File: src/rtl/arq_pkg.sv
// Shared types and helpers for the stop-and-wait ARQ link (transmitter and receiver sides).
package arq_pkg;

  localparam int ARQ_DATA_W = 4;

  typedef enum logic [1:0] {
    IDLE  = 2'd0,
    CHECK = 2'd1,
    RESP  = 2'd2
  } state_t;

  typedef enum logic [1:0] {
    V_ACK       = 2'd0,
    V_NACK_PAR  = 2'd1,
    V_ACK_DUP   = 2'd2,
    V_NACK_FULL = 2'd3
  } verdict_t;

  // Even-parity bit over {seq, data}: makes the total number of ones even.
  function automatic logic even_par(input logic seq, input logic [ARQ_DATA_W-1:0] data);
    return ^{seq, data};
  endfunction

endpackage

File: src/rtl/arq_rx_fsm_if.sv
// Frame, response, payload-stream and debug-counter signals between the ARQ receiver and its peers.
interface arq_rx_fsm_if #(
  parameter int DATA_W = 4,
  parameter int CNT_W  = 4
);
  logic              frame_valid;
  logic [DATA_W-1:0] frame_data;
  logic              frame_seq;
  logic              frame_par;
  logic              frame_ready;
  logic              ack;
  logic              nack;
  logic              ack_seq;
  logic              out_valid;
  logic [DATA_W-1:0] out_data;
  logic              out_ready;
  logic [CNT_W-1:0]  err_cnt;
  logic [CNT_W-1:0]  dup_cnt;

  modport master (
    output frame_valid, frame_data, frame_seq, frame_par, out_ready,
    input  frame_ready, ack, nack, ack_seq, out_valid, out_data, err_cnt, dup_cnt
  );

  modport slave (
    input  frame_valid, frame_data, frame_seq, frame_par, out_ready,
    output frame_ready, ack, nack, ack_seq, out_valid, out_data, err_cnt, dup_cnt
  );
endinterface

File: src/rtl/arq_rx_fifo.sv
// Circular payload FIFO with wrap-around pointers, occupancy count and zero-latency head.
module arq_rx_fifo #(
  parameter int DATA_W = 4,
  parameter int DEPTH  = 4
) (
  input  logic                       clk,
  input  logic                       rst_n,
  input  logic                       push,
  input  logic [DATA_W-1:0]          push_data,
  input  logic                       pop,
  output logic                       empty,
  output logic [$clog2(DEPTH):0]     count,
  output logic [DATA_W-1:0]          head_data
);
  localparam int AW = $clog2(DEPTH);

  logic [DATA_W-1:0] mem_r [DEPTH];
  logic [AW-1:0]     wr_ptr_r;
  logic [AW-1:0]     rd_ptr_r;
  logic [AW:0]       count_r;
  logic              full_s;
  logic              empty_s;
  logic              push_s;
  logic              pop_s;

  assign full_s  = (count_r == (AW+1)'(DEPTH));
  assign empty_s = (count_r == (AW+1)'(0));
  assign push_s  = push && !full_s;
  assign pop_s   = pop && !empty_s;

  // Storage, pointers and occupancy; pointers wrap naturally since DEPTH is a power of two.
  always_ff @(posedge clk or negedge rst_n) begin
    if (!rst_n) begin
      for (int i = 0; i < DEPTH; i++) begin
        mem_r[i] <= '0;
      end
      wr_ptr_r <= '0;
      rd_ptr_r <= '0;
      count_r  <= '0;
    end else begin
      if (push_s) begin
        mem_r[wr_ptr_r] <= push_data;
        wr_ptr_r        <= wr_ptr_r + AW'(1);
      end
      if (pop_s) begin
        rd_ptr_r <= rd_ptr_r + AW'(1);
      end
      case ({push_s, pop_s})
        2'b10:   count_r <= count_r + (AW+1)'(1);
        2'b01:   count_r <= count_r - (AW+1)'(1);
        default: count_r <= count_r;
      endcase
    end
  end

  assign empty     = empty_s;
  assign count     = count_r;
  assign head_data = empty_s ? '0 : mem_r[rd_ptr_r];

endmodule

File: src/rtl/arq_rx_fsm.sv
// Stop-and-wait ARQ receiver: checks parity and sequence of each frame, answers with one ACK/NACK
// pulse, buffers accepted payloads and keeps saturating debug counters.
module arq_rx_fsm
  import arq_pkg::*;
#(
  parameter int DATA_W = 4,
  parameter int DEPTH  = 4,
  parameter int CNT_W  = 4
) (
  input  logic         clk,
  input  logic         rst_n,
  arq_rx_fsm_if.slave  bus
);
  localparam int AW = $clog2(DEPTH);

  state_t              state_r;
  verdict_t            verdict_r;
  verdict_t            verdict_s;
  logic [DATA_W-1:0]   data_r;
  logic                seq_r;
  logic                par_r;
  logic                exp_seq_r;
  logic [CNT_W-1:0]    err_cnt_r;
  logic [CNT_W-1:0]    dup_cnt_r;
  logic                ack_r;
  logic                nack_r;
  logic                ack_seq_r;
  logic                frame_ready_r;
  logic                push_s;
  logic                full_s;
  logic                fifo_empty_s;
  logic [AW:0]         fifo_count_s;
  logic [DATA_W-1:0]   fifo_head_s;

  // The full test sees this cycle's occupancy, so a concurrent pop cannot rescue the frame.
  assign full_s = (fifo_count_s == (AW+1)'(DEPTH));
  assign push_s = (state_r == RESP) && (verdict_r == V_ACK);

  // Verdict priority: corrupt frame, then duplicate (lost ACK), then back-pressure.
  always_comb begin
    verdict_s = V_ACK;
    if (par_r != even_par(seq_r, data_r)) begin
      verdict_s = V_NACK_PAR;
    end else if (seq_r != exp_seq_r) begin
      verdict_s = V_ACK_DUP;
    end else if (full_s) begin
      verdict_s = V_NACK_FULL;
    end else begin
      verdict_s = V_ACK;
    end
  end

  // Frame FSM with registered handshake outputs and side effects committed in RESP.
  always_ff @(posedge clk or negedge rst_n) begin
    if (!rst_n) begin
      state_r       <= IDLE;
      verdict_r     <= V_ACK;
      data_r        <= '0;
      seq_r         <= 1'b0;
      par_r         <= 1'b0;
      exp_seq_r     <= 1'b0;
      err_cnt_r     <= '0;
      dup_cnt_r     <= '0;
      ack_r         <= 1'b0;
      nack_r        <= 1'b0;
      ack_seq_r     <= 1'b0;
      frame_ready_r <= 1'b1;
    end else begin
      ack_r     <= 1'b0;
      nack_r    <= 1'b0;
      ack_seq_r <= 1'b0;
      case (state_r)
        IDLE: begin
          if (bus.frame_valid) begin
            data_r        <= bus.frame_data;
            seq_r         <= bus.frame_seq;
            par_r         <= bus.frame_par;
            state_r       <= CHECK;
            frame_ready_r <= 1'b0;
          end else begin
            state_r       <= IDLE;
            frame_ready_r <= 1'b1;
          end
        end
        CHECK: begin
          verdict_r <= verdict_s;
          ack_r     <= (verdict_s == V_ACK) || (verdict_s == V_ACK_DUP);
          nack_r    <= (verdict_s == V_NACK_PAR) || (verdict_s == V_NACK_FULL);
          ack_seq_r <= seq_r;
          state_r   <= RESP;
        end
        RESP: begin
          case (verdict_r)
            V_NACK_PAR: begin
              if (err_cnt_r != {CNT_W{1'b1}}) begin
                err_cnt_r <= err_cnt_r + CNT_W'(1);
              end
            end
            V_ACK_DUP: begin
              if (dup_cnt_r != {CNT_W{1'b1}}) begin
                dup_cnt_r <= dup_cnt_r + CNT_W'(1);
              end
            end
            V_ACK:       exp_seq_r <= ~exp_seq_r;
            default:     exp_seq_r <= exp_seq_r;
          endcase
          state_r       <= IDLE;
          frame_ready_r <= 1'b1;
        end
        default: begin
          state_r       <= IDLE;
          frame_ready_r <= 1'b1;
        end
      endcase
    end
  end

  arq_rx_fifo #(
    .DATA_W (DATA_W),
    .DEPTH  (DEPTH)
  ) u_fifo (
    .clk       (clk),
    .rst_n     (rst_n),
    .push      (push_s),
    .push_data (data_r),
    .pop       (bus.out_ready),
    .empty     (fifo_empty_s),
    .count     (fifo_count_s),
    .head_data (fifo_head_s)
  );

  assign bus.frame_ready = frame_ready_r;
  assign bus.ack         = ack_r;
  assign bus.nack        = nack_r;
  assign bus.ack_seq     = ack_seq_r;
  assign bus.out_valid   = !fifo_empty_s;
  assign bus.out_data    = fifo_head_s;
  assign bus.err_cnt     = err_cnt_r;
  assign bus.dup_cnt     = dup_cnt_r;

endmodule

File: src/flat_wrapper.sv
// flat-port wrapper written by rule: the top's interface ports become plain ports
module arq_rx_fsm_flat import arq_pkg::*;
#(
  parameter int DATA_W = 4,
  parameter int DEPTH  = 4,
  parameter int CNT_W  = 4
)
  (clk, rst_n, bus_frame_valid, bus_frame_data, bus_frame_seq, bus_frame_par, bus_out_ready, bus_frame_ready, bus_ack, bus_nack, bus_ack_seq, bus_out_valid, bus_out_data, bus_err_cnt, bus_dup_cnt);
  arq_rx_fsm_if #(.DATA_W(DATA_W), .CNT_W(CNT_W)) bus_i ();
  input  logic clk;
  input  logic rst_n;
  input wire logic [$bits(bus_i.frame_valid)-1:0] bus_frame_valid;
  input wire logic [$bits(bus_i.frame_data)-1:0] bus_frame_data;
  input wire logic [$bits(bus_i.frame_seq)-1:0] bus_frame_seq;
  input wire logic [$bits(bus_i.frame_par)-1:0] bus_frame_par;
  input wire logic [$bits(bus_i.out_ready)-1:0] bus_out_ready;
  output wire logic [$bits(bus_i.frame_ready)-1:0] bus_frame_ready;
  output wire logic [$bits(bus_i.ack)-1:0] bus_ack;
  output wire logic [$bits(bus_i.nack)-1:0] bus_nack;
  output wire logic [$bits(bus_i.ack_seq)-1:0] bus_ack_seq;
  output wire logic [$bits(bus_i.out_valid)-1:0] bus_out_valid;
  output wire logic [$bits(bus_i.out_data)-1:0] bus_out_data;
  output wire logic [$bits(bus_i.err_cnt)-1:0] bus_err_cnt;
  output wire logic [$bits(bus_i.dup_cnt)-1:0] bus_dup_cnt;
  assign bus_i.frame_valid = bus_frame_valid;
  assign bus_i.frame_data = bus_frame_data;
  assign bus_i.frame_seq = bus_frame_seq;
  assign bus_i.frame_par = bus_frame_par;
  assign bus_i.out_ready = bus_out_ready;
  assign bus_frame_ready = bus_i.frame_ready;
  assign bus_ack = bus_i.ack;
  assign bus_nack = bus_i.nack;
  assign bus_ack_seq = bus_i.ack_seq;
  assign bus_out_valid = bus_i.out_valid;
  assign bus_out_data = bus_i.out_data;
  assign bus_err_cnt = bus_i.err_cnt;
  assign bus_dup_cnt = bus_i.dup_cnt;
  arq_rx_fsm #(.DATA_W(DATA_W), .DEPTH(DEPTH), .CNT_W(CNT_W)) u_core (.clk(clk), .rst_n(rst_n), .bus(bus_i));
endmodule
File: config.mk
export PLATFORM = asap7
export DESIGN_NAME = arq_rx_fsm_flat
export DESIGN_NICKNAME = d
export VERILOG_FILES = /design/src/rtl/arq_pkg.sv /design/src/rtl/arq_rx_fsm_if.sv /design/src/rtl/arq_rx_fifo.sv /design/src/rtl/arq_rx_fsm.sv /design/src/flat_wrapper.sv
export SDC_FILE = /design/constraint.sdc
export NUM_CORES = 1
export LEC_CHECK = 0
export BUFFER_PORTS_ARGS = -buffer_cell BUFx2_ASAP7_75t_R
export CAP_MARGIN = 20
export CORE_MARGIN = 1
export CORE_UTILIZATION = 53
export CORNER = TC
export DETAILED_ROUTE_END_ITERATION = 10
export HOLD_SLACK_MARGIN = 15.0
export PLACE_DENSITY = 0.86
export SLEW_MARGIN = 25
export SYNTH_ARGS = -nofsm -noshare
export SYNTH_HDL_FRONTEND = slang
export SYNTH_HIERARCHICAL = 1
export SYNTH_MINIMUM_KEEP_SIZE = 0
export SYNTH_SLANG_ARGS = --single-unit
File: constraint.sdc
# times in ps, capacitances in fF
create_clock -name clk -period 230 [get_ports clk]
set_input_delay 0 -clock clk [delete_from_list [all_inputs] [get_ports clk]]
set_output_delay 0 -clock clk [all_outputs]
set_load 2 [all_outputs]
==> metrics.md, run 1 <==
| Metric | Value |
|---|---|
| Status | finished with violations |
| Failing checks | setup timing |
| Synth async-reset ratio | 100% |
| Worst setup margin | -25.3 ps |
| Syn Inst Count | about 240 |
| Area Growth Syn to Fin | 28.7% |
| Cell Area, Synth | 35.4 sq um |
| Avg Cell Area, Syn | 0.147 sq um |
| Clk pwr share | a little over a tenth |
| Worst slew margin | approximately three fifths |
| Crit-path cells | BUFx6f > NAND2x1 > OA211x2 > OA21x2 > BUFx3 |
| Seq pwr share | between 30 and 40% |
| Die width | about 10 um |
| Vias | between 2000 and 3000 |
| Min cycle time layout | roughly 260 ps |
| Fmax | just under 4000 MHz |
| Synthesized-area fraction occupied by and/or/nand/nor cells | about 18% |
| Placed instance area | approximately 42 sq um |
| Crit path largest cell delay | about 72 ps |
| Top routing layer in use | M5 |
| Share of cells above drive strength 1 | a little over two fifths |
| Critical Path Start Type | flip-flop |
| Multi-input logic area | 15.1 sq um |
| Vias per inst | approximately 5.9 |
| TritonCTS clock tree | built |
| Final antenna-violating net count | 0 |
| Synth Flop Type | DFFASRHQNx1 |
| Compound-Gate Fraction of Synth Area | about a fifth |
| Rows | 29 |
| Slowest-stage cell, CP | DFFASRHQNx1 |
| CTS Buf Count | 5 |
| Comb power frac | between 40% and 50% |
| Area contributors post-synth | DFFASRHQNx1 49%, NAND2x1 5.4%, NOR2x1 4.9% |
| Htree depth | 2 |
| CP required | roughly 230 ps |
| Die height | 10.2 um |
| First-pass GRT wire length | 1060 um |
| Power per cell area | ~22000 nW/um^2 |
| Total GRT Usage | roughly 8% |
| Yosys cell types | 28 |
| YS warnings | 34 |
| M4 routed WL | roughly 54 um |
| Net Sw Power | ~0.38 mW |
| Final Max Slew Viols | 0 |
| RSZ-0062 raised after global routing | true |
| Die area | just over 100 sq um |
| Core box area | between 60 and 70 sq um |
| Starting Density | between 50% and 60% |
| Crit Path Max Fanout | 16 |
| Top-Level Pins | 27 |
| Max Cap Violations | 0 |
| Setup Skew | 6.55 ps |
| Post-route DRC | 0 |
| Filler cells | between 300 and 400 |
| Crit path kind | flip-flop to output port |
| Finished layout cell area | between 40 and 50 sq um |
| Seq cells post-synth | 46 |
| WP data arrival | 255 ps |
| Initial DRC Count | between 50 and 60 |
| Ant diodes | 0 |
| Detailed placer's ending HPWL | 429 um |
| Top-count cell post-synth | DFFASRHQNx1 |
| Top-area cell type share of the netlist area | about 50% |
| Final setup violation count | 18 |
| Worst skew pair latency | slightly below 60 ps |
| Vias in the first global route | around 2400 |
| Post-synthesis sequential area ratio | 49.2% |
| Net Sw Frac | 37.5% |
| Internal cell power | 0.628 mW |
| Xor-xnor portion of the synthesized cell area | slightly below 6% |
| Root buffer cell | BUFx2 |
| Fin. Hold Viols | 0 |
| Most instantiated cells after synthesis | 46 x DFFASRHQNx1, 39 x INVx1, 22 x NAND2x1 |
| Routed len/inst | 1.45 um |
| HP Class | input port to flip-flop |
| Main combinational cell family by area after synthesis | compound AO/OA/AOI/OAI gates |
| Adder-cell share of the synthesized area | 0% |
| Final nets | about 380 |
| Clk pin slew, worst setup/hold paths | between 40 and 50 ps |
| Critical Path Sink Type | output port |
| Max VDD drop | 5270 uV |
| Slew @ Worst Pin | about 130 ps |
| Synth area leader | DFFASRHQNx1 |
| Clock buffer depth | 2 |
| Drt pass-1 iters | 3 |
| Placer congestion estimate | ~0.57 |
| Wl on M2 | around 230 um |
| Pin count of the biggest net entering global routing | 31 |
| Register Area | approximately 17 sq um |
| Routed wl M3 | approximately 320 um |
| Fin crit share | 111% |
| Clk sink count | 46 |
| Pleak | about 33 nW |
| Wirelength, routed | 624 um |
| Gr ovfl total | 0 |
| Final core occ | between 70% and 80% |
| Port buffer count | 26 |
==> state kept, by name, indices dropped and copies added (netlist names), 2 cells and up <==
name	flops
u_core/data_r	4
u_core/u_fifo/rd_ptr_r	2
u_core/u_fifo/count	3
u_core/bus.dup_cnt	4
u_core/state_r	2
u_core/u_fifo/wr_ptr_r	2
u_core/u_fifo/mem_r	16
u_core/verdict_r	2
u_core/bus.err_cnt	4
==> worst max-delay path: cells and delay by family, from the launching register on <==
kind	cells	cell delay (ps)
buffers and inverters	2	48
and+or+nand+nor	1	11
AOI/OAI and AO/OA	2	61
DFF	1	72
==> power groups by stage <==
stage               logic (mW)  registers [mW]  clock network (mW)
floorplan                0.378           0.397                   0
global placement         0.455           0.402                   0
global route             0.522           0.398               0.117
detailed placement       0.463           0.403                   0
CTS                      0.499           0.393               0.110
finish                   0.501           0.393               0.110
==> per-layer routing <==
metal	GRT usage [%]	vias to the layer above
M1	-	985
M2	17.3	1376
M3	17.1	139
M4	2.42	20
M5	2.48	0
M6	0	0
M7	0	-
==> cell usage in the layout (no fill, tap or decap), drive strengths merged <==
cell and instances:
BUF 94, AO21 25, OA31 1, AO31 1, OR4 1, AND2 3
XNOR2 9, OR5 2, NOR2 20, TIEHI 46, OR2 1, AOI21 2
OR3 6, NAND2 25, AND3 9, OA211 13, XOR2 4, OA21 16
OAI21 4, AND4 2, DFFASRHQN 46, INV 42
==> path summary, 6_finish.rpt <==
check                                                            from                             endpoint  slack (ps)  depth (start not counted)
worst max-delay path            u_core/u_fifo/rd_ptr_r[0]$_DFFE_PN0P_                      bus_out_data[1]         -25                          5
max in group asynchronous                                       rst_n   u_core/bus.frame_ready$_DFFE_PN1N_         130                          6
worst min register to register     u_core/bus.frame_ready$_DFFE_PN1N_   u_core/bus.frame_ready$_DFFE_PN1N_          57                          1
min in group asynchronous                                       rst_n    u_core/bus.dup_cnt[1]$_DFFE_PN0P_          24                          7
worst min-delay path                                bus_frame_data[2]         u_core/data_r[2]$_DFFE_PN0P_          22                          6
worst max register to register            u_core/state_r[1]$_DFF_PN0_  u_core/u_fifo/mem_r[13]$_DFFE_PN0P_         -21                          6
==> layout make-up <==
type | instances | area share, %
Multi-Input combinational cell | 144 | 33.0
Tap cell | 58 | 3.71
Inverter | 40 | 3.90
Clock inverter | 2 | 0.352
Sequential cell | 46 | 38.2
Tie cell | 46 | 4.41
Clock buffer | 6 | 0.959
Timing Repair Buffer | 88 | 15.4
==> through the flow <==
step / total power, mW / worst slack, ps / setup TNS [ps] / hold slack [ps] / instances
2_1_floorplan: 0.775 / -28.8 / -367 / -26.7 / 285
4_1_cts: 1.00 / -21.7 / -246 / 15.4 / 427
3_3_place_gp: 0.857 / -9.19 / -47.0 / 24.5 / 378
5_1_grt: 1.04 / -32.2 / -422 / 19.8 / 430
3_5_place_dp: 0.866 / -17.6 / -106 / 24.8 / 378
6_report: 1.00 / -25.3 / -272 / 22.2 / 430
==> kinds of logic (layout without fill, tap and decap cells) <==
family                    count (synthesis)  count (layout)
and+or+nand+nor                          69              69
xor gates and xnor gates                 13              13
DFF                                      46              46
AOI/OAI and AO/OA                        62              62
other                                     2              46
buffers and inverters                    49             136
==> what timing repair did <==
item | in CTS | in global routing
setup endpoints to repair | 19 | 25
hold buffers | 36 | 1
setup buffers | 5 | 3
gates resized for setup | 9 | 0
hold endpoints to repair | 58 | 1
pin swaps | 8 | 9
(Power assumes the default switching activity.)
==> run 2, diff against run 1 <==
--- a/config.mk
+++ b/config.mk
@@ -5,14 +5,15 @@
 export SDC_FILE = /design/constraint.sdc
 export NUM_CORES = 1
 export LEC_CHECK = 0
+export ABC_AREA = 1
 export BUFFER_PORTS_ARGS = -buffer_cell BUFx2_ASAP7_75t_R
 export CAP_MARGIN = 20
 export CORE_MARGIN = 1
-export CORE_UTILIZATION = 53
+export CORE_UTILIZATION = 54
 export CORNER = TC
 export DETAILED_ROUTE_END_ITERATION = 10
 export HOLD_SLACK_MARGIN = 15.0
-export PLACE_DENSITY = 0.86
+export PLACE_DENSITY = 0.87
 export SLEW_MARGIN = 25
 export SYNTH_ARGS = -nofsm -noshare
 export SYNTH_HDL_FRONTEND = slang
==> metrics.md, run 2 <==
| Metric | Value |
|---|---|
| Slowest-stage cell, CP | DFFASRHQNx1 |
| Vias per inst | 5.56 |
| Ant diodes | 0 |
| Placer congestion estimate | 0.562 |
| Seq cells post-synth | 46 |
| Crit path kind | flip-flop to flip-flop |
| Fin crit share | 113% |
| Worst slew margin | between 70% and 80% |
| Share of cells above drive strength 1 | between 30% and 40% |
| Synth Flop Type | DFFASRHQNx1 |
| Final antenna-violating net count | 0 |
| Total GRT Usage | ~7.7% |
| Most frequent cells in the layout | 63 x BUFx2, 46 x DFFASRHQNx1, 46 x TIEHIx1 |
| Clk sink count | 46 |
| Biggest register | u_core/u_fifo/mem_r |
| First-pass GRT wire length | around 1100 um |
| Core box area | a little under 70 sq um |
| WP data arrival | ~300 ps |
| Final Max Slew Viols | 0 |
| Placed instance area | about 45 sq um |
| Filler cells | between 300 and 400 |
| Wl on M2 | between 200 and 250 um |
| HP Class | input port to asynchronous set/reset pin |
| Fin. Hold Viols | 0 |
| Vias | ~2600 |
| Worst reg2reg path depth | 6 |
| Root buffer cell | BUFx2 |
| Failing checks | setup timing |
| M4 routed WL | around 50 um |
| Synth area leader | DFFASRHQNx1 |
| Slew @ Worst Pin | roughly 91 ps |
| Area contributors post-synth | DFFASRHQNx1 46%, AO21x1 7.4%, OAI21x1 7.4% |
| Area Growth Syn to Fin | 30.4% |
| Cell Area, Synth | 37.8 sq um |
| Clock buffer depth | 2 |
| Crit Path Max Fanout | 5 |
| Syn Inst Count | between 200 and 300 |
| Port buffer count | 26 |
| Max Cap Violations | 0 |
| Power per cell area | roughly 24000 nW/um^2 |
| GRT busiest layer | M3 |
| Critical Path Sink Type | flip-flop |
| Min cycle time layout | ~260 ps |
| Die width | roughly 10 um |
| Wirelength, routed | roughly 640 um |
| Setup Skew | just over 8 ps |
| Final nets | between 400 and 500 |
| Crit path largest cell delay | a little over 80 ps |
| Status | finished with violations |
| Top-area cell type share of the netlist area | 46.1% |
| Avg Cell Area, Syn | 0.147 sq um |
| Finished layout cell area | 49.3 sq um |
| Htree depth | 2 |
| Drt pass-1 iters | 4 |
| Final setup violation count | 25 |
| Synth async-reset ratio | 100% |
| Crit-path cells | INVx4 > AND4x2 > OAI21x1 > BUFx6f > XNOR2x2 > XOR2x2 |
| Post-route DRC | 0 |
| Yosys cell types | 31 |
| Rows | 30 |
| Global Route M4 Usage | ~2.1% |
| Starting Density | 56.1% |
| GR Util M2 | approximately 16% |
| YS warnings | 34 |
| Most common cell after layout, fill and taps aside | BUFx2 |
| Vias in the first global route | between 2000 and 2500 |
| Reg2reg setup slack | -31 ps |
| Gr ovfl total | 0 |
| Top-Level Pins | 27 |
| Fmax | approximately 3800 MHz |
| Worst skew pair latency | approximately 60 ps |
| Most instantiated cells after synthesis | 46 x DFFASRHQNx1, 45 x INVx1, 32 x AO21x1 |
| Die area | between 100 and 150 sq um |
| Setup TNS | -496 ps |
| Clk pin slew, worst setup/hold paths | 49 ps |
| M3 global-route usage | around 17% |
| Critical Path Start Type | flip-flop |
| Detailed placer's ending HPWL | ~460 um |
| RSZ-0062 raised after global routing | true |
| Post-synthesis sequential area ratio | 46.1% |
| Worst setup margin | -30.6 ps |
| Initial DRC Count | 29 |
| Pleak | 35.6 nW |
| Max VDD drop | 5030 uV |
| TritonCTS clock tree | built |
| Die height | approximately 10 um |
| Routed len/inst | about 1.4 um |
| Pin count of the biggest net entering global routing | 28 |
| Routed wl M3 | about 360 um |
| CP required | 274 ps |
| Top-count cell post-synth | DFFASRHQNx1 |
| Number of flip-flops in the largest register | 16 |
| CTS Buf Count | 5 |
[run 2: through the flow]
| step | hold slack (ps) | setup slack (ps) | power, mW | cells | util (%) |
|---|---|---|---|---|---|
| after global routing | 16.7 | -37.2 | 1.22 | 459 | 73.2 |
| after floorplan | -26.7 | -35.6 | 0.874 | 302 | - |
| final | 19.5 | -30.6 | 1.18 | 459 | 73.2 |
| after global placement | 14.8 | -18.9 | 0.998 | 406 | 66.6 |
| after detailed placement | 15.3 | -22.2 | 1.01 | 406 | 66.6 |
| after CTS | 16.6 | -31.8 | 1.17 | 456 | 72.8 |
[run 2: critical path: cells and delay by family (launching register included)]
family | cells | cell delay [ps]
DFF | 1 | 81
xor gates and xnor gates | 2 | 66
buffers and inverters | 2 | 38
and+or+nand+nor | 1 | 37
AOI/OAI and AO/OA | 1 | 24
[run 2: worst paths after layout]
kind | from | endpoint
setup / recovery | u_core/state_r[1]$_DFF_PN0_ | u_core/u_fifo/count[0]$_DFFE_PN0P_
hold / removal | rst_n | u_core/data_r[2]$_DFFE_PN0P_
setup reg to reg | u_core/state_r[1]$_DFF_PN0_ | u_core/u_fifo/count[0]$_DFFE_PN0P_
hold reg to reg | u_core/bus.dup_cnt[3]$_DFFE_PN0P_ | u_core/bus.dup_cnt[3]$_DFFE_PN0P_
max in group asynchronous | rst_n | u_core/u_fifo/wr_ptr_r[0]$_DFFE_PN0P_
min in group clk | bus_frame_par | u_core/par_r$_DFFE_PN0P_
[run 2: layout make-up]
cell class | count | area [sq um] | area share [%]
multi-input combinational | 150 | 16.7 | 33.9
clock buffer | 5 | 0.365 | 0.739
tap | 60 | 1.75 | 3.55
sequential | 46 | 17.4 | 35.4
inverter | 49 | 2.29 | 4.64
tie | 46 | 2.01 | 4.08
timing repair buffer | 100 | 8.43 | 17.1
clock inverter | 3 | 0.306 | 0.621
[run 2: metal layers]
layer / vias to the layer above / share of wire, %
M3: 121 / 55
M2: 1391 / 34
M5: 0 / 2.5
M6: 0 / 0
M4: 23 / 7.9
M1: 1018 / -
M7: - / 0
[run 2: cells by family after synthesis]
| kind of cell | after synthesis | share of synthesized area, % |
|---|---|---|
| other cells | 2 | 0.231 |
| buf+inv | 60 | 9.91 |
| compound gates | 68 | 18.4 |
| simple gates | 60 | 15.7 |
| flops | 46 | 46.1 |
| xor+xnor | 22 | 9.68 |
[run 2: timing repair]
action	in CTS	in global routing
endpoints found under the setup margin	27	29
endpoints found under the hold margin	59	0
gates cloned	1	0
hold buffers	36	0
gates resized for setup	9	2
setup buffers	7	3
pin swaps	9	6
[run 2: power by group]
| group | switching, mW | total, mW | internal [mW] |
|---|---|---|---|
| Combinational | 0.336 | 0.673 | 0.337 |
| Clock | 0.0863 | 0.117 | 0.0307 |
| Sequential | 0.0657 | 0.385 | 0.320 |
==> run 3, diff against run 2 <==
--- a/config.mk
+++ b/config.mk
@@ -7,12 +7,12 @@
 export LEC_CHECK = 0
 export ABC_AREA = 1
 export BUFFER_PORTS_ARGS = -buffer_cell BUFx2_ASAP7_75t_R
-export CAP_MARGIN = 20
 export CORE_MARGIN = 1
 export CORE_UTILIZATION = 54
 export CORNER = TC
 export DETAILED_ROUTE_END_ITERATION = 10
 export HOLD_SLACK_MARGIN = 15.0
+export MAX_ROUTING_LAYER = M5
 export PLACE_DENSITY = 0.87
 export SLEW_MARGIN = 25
 export SYNTH_ARGS = -nofsm -noshare
==> metrics.md, run 3 (synthesis gave the netlist of run 2 again) <==
| Metric | Value |
|---|---|
| CP required | 265 ps |
| Worst skew pair latency | 55 ps |
| Max Cap Violations | 0 |
| HP Class | input port to flip-flop |
| Worst slew margin | between 70 and 80% |
| Buf/Inv on CP | 3 |
| Worst setup margin | -31.0 ps |
| Starting Density | between 50% and 60% |
| Share of cells above drive strength 1 | 37.7% |
| Number of cells on the critical path | 7 |
| Critical Path Sink Type | flip-flop |
| Initial DRC Count | just under 60 |
| Final nets | 407 |
| Pin count of the biggest net entering global routing | 28 |
| Final antenna-violating net count | 0 |
| Die height | approximately 10 um |
| Worst reg2reg path depth | 7 |
| Htree depth | 2 |
| Placer congestion estimate | roughly 0.62 |
| Drt pass-1 iters | 3 |
| Min cycle time layout | about 260 ps |
| Status | finished with violations |
| Fin. Hold Viols | 0 |
| Vias | 2594 |
| Crit-path cells | INVx4 > AND4x2 > OAI21x1 > BUFx6f > OR3x1 > BUFx6f > OAI21x1 |
| Crit path kind | flip-flop to flip-flop |
| Reg2reg setup slack | -31 ps |
| Core box area | slightly below 70 sq um |
| Vias in the first global route | about 2500 |
| Final Max Slew Viols | 0 |
| Final core occ | 73.9% |
| Failing checks | setup timing |
| Clk sink count | 46 |
| Critical Path End | u_core/u_fifo/mem_r[12]$_DFFE_PN0P_ |
| Detailed placer's ending HPWL | around 450 um |
| Top delay family on crit path | flip-flops |
| Routed len/inst | 1.41 um |
| Hold Crit Start | bus_out_ready |
| Gr ovfl total | 0 |
| Reg2reg start | u_core/state_r[1]$_DFF_PN0_ |
| Total GRT Usage | approximately a tenth |
| WP data arrival | a little under 300 ps |
| Port buffer count | 26 |
| Crit path largest cell delay | between 70 and 80 ps |
| Crit Path Max Fanout | 8 |
| Vias per inst | between 5 and 6 |
| Fmax | 3830 MHz |
| Most frequent cells in the layout | 63 x BUFx2, 46 x DFFASRHQNx1, 46 x TIEHIx1 |
| Post-route DRC | 0 |
| Critical Path Start Type | flip-flop |
| Most common cell after layout, fill and taps aside | BUFx2 |
| CP Launch Point | u_core/state_r[1]$_DFF_PN0_ |
| Setup TNS | -586 ps |
| Ant diodes | 0 |
| FF-to-FF End | u_core/u_fifo/mem_r[12]$_DFFE_PN0P_ |
| Fin crit share | 113% |
| Number of flip-flops in the largest register | 16 |
| CTS Buf Count | 5 |
| RSZ-0062 raised after global routing | true |
| Die width | between 10 and 15 um |
| Root buffer cell | BUFx2 |
| Slew @ Worst Pin | 88.2 ps |
| Pwr Total | approximately 1.2 mW |
| TritonCTS clock tree | built |
| Top-Level Pins | 27 |
| Pre-CTS setup slack | -23.5 ps |
| Clk pin slew, worst setup/hold paths | 40 ps |
| Die area | between 100 and 150 sq um |
| Hold slack | 20.6 ps |
| Wirelength, routed | about 650 um |
| Setup Skew | 5.63 ps |
| Pleak | roughly 37 nW |
| Final setup violation count | 25 |
| Max VDD drop | 5840 uV |
| Area Growth Syn to Fin | 31.6% |
| Slowest-stage cell, CP | DFFASRHQNx1 |
| First-pass GRT wire length | between 1000 and 1500 um |
| Power per cell area | around 24000 nW/um^2 |
| Clock buffer depth | 2 |
| Rows | 30 |
| Biggest register | u_core/u_fifo/mem_r |
run 3: cell types whose count changed in the layout (fill, tap and decap cells not counted):
cell / before / now
INVx1: 42 / 41
BUFx6f: 9 / 13
NAND2x2: 2 / 3
INVx5: 1 / 0
NOR2x2: 3 / 4
NAND2x1: 16 / 15
INVx3: 1 / 0
NOR2x1: 19 / 18
INVx2: 5 / 6
INVx6: 1 / 0
BUFx10: 0 / 1
BUFx3: 33 / 29
BUFx8: 0 / 1
run 3: worst min path at each step:
stage                     slack (ps)                            endpoint  cells after the start
after detailed placement          16   u_core/bus.err_cnt[0]$_DFFE_PN0P_                      1
final                             21  u_core/u_fifo/count[2]$_DFFE_PN0P_                      6
after global routing              17  u_core/u_fifo/count[2]$_DFFE_PN0P_                      6
after global placement            15   u_core/bus.err_cnt[1]$_DFFE_PN0P_                      1
after CTS                         17  u_core/u_fifo/count[2]$_DFFE_PN0P_                      6
after floorplan                  -27  u_core/bus.frame_ready$_DFFE_PN1N_                      0
run 3: routing by layer:
metal | vias up | routed length [um] | GRT usage (%)
M1 | 1018 | - | -
M2 | 1404 | 222 | 16.2
M3 | 151 | 361 | 16.6
M4 | 21 | 49 | 1.79
M5 | 0 | 12 | 1.51
M6 | 0 | 0 | -
M7 | - | 0 | -
run 3: area by class of cell:
type / count / area, sq um
Sequential cell: 46 / 17.4
Tap cell: 60 / 1.75
Clock buffer: 8 / 0.816
Multi-Input combinational cell: 150 / 16.8
Tie cell: 46 / 2.01
Inverter: 49 / 2.32
Fill cell: 293 / 17.6
Timing Repair Buffer: 99 / 8.59
run 3: metrics by stage:
stage / std cells / area [sq um]
finish: 458 / 49.8
global route: 458 / 49.8
CTS: 453 / 49.0
detailed placement: 405 / 44.8
global placement: 405 / 44.8
floorplan: 302 / 39.8
run 3: what timing repair did:
| item | in CTS | in global routing |
|---|---|---|
| endpoints found under the setup margin | 27 | 28 |
| endpoints found under the hold margin | 59 | 0 |
| setup buffers | 6 | 5 |
| hold buffers | 35 | 0 |
| gates resized for setup | 10 | 7 |
| pin swaps | 15 | 7 |
| gates cloned | 0 | 1 |
run 3: worst reg2reg max path, stage by stage, from the launching register on:
cell	delay (ps)
DFFASRHQNx1	78
INVx4	13
AND4x2	38
OAI21x1	20
BUFx6f	24
OR3x1	34
BUFx6f	24
OAI21x1	13
run 3: where the power goes:
part	switching (mW)	internal, mW
Sequential	0.0639	0.320
Clock	0.0721	0.0591
Combinational	0.344	0.339
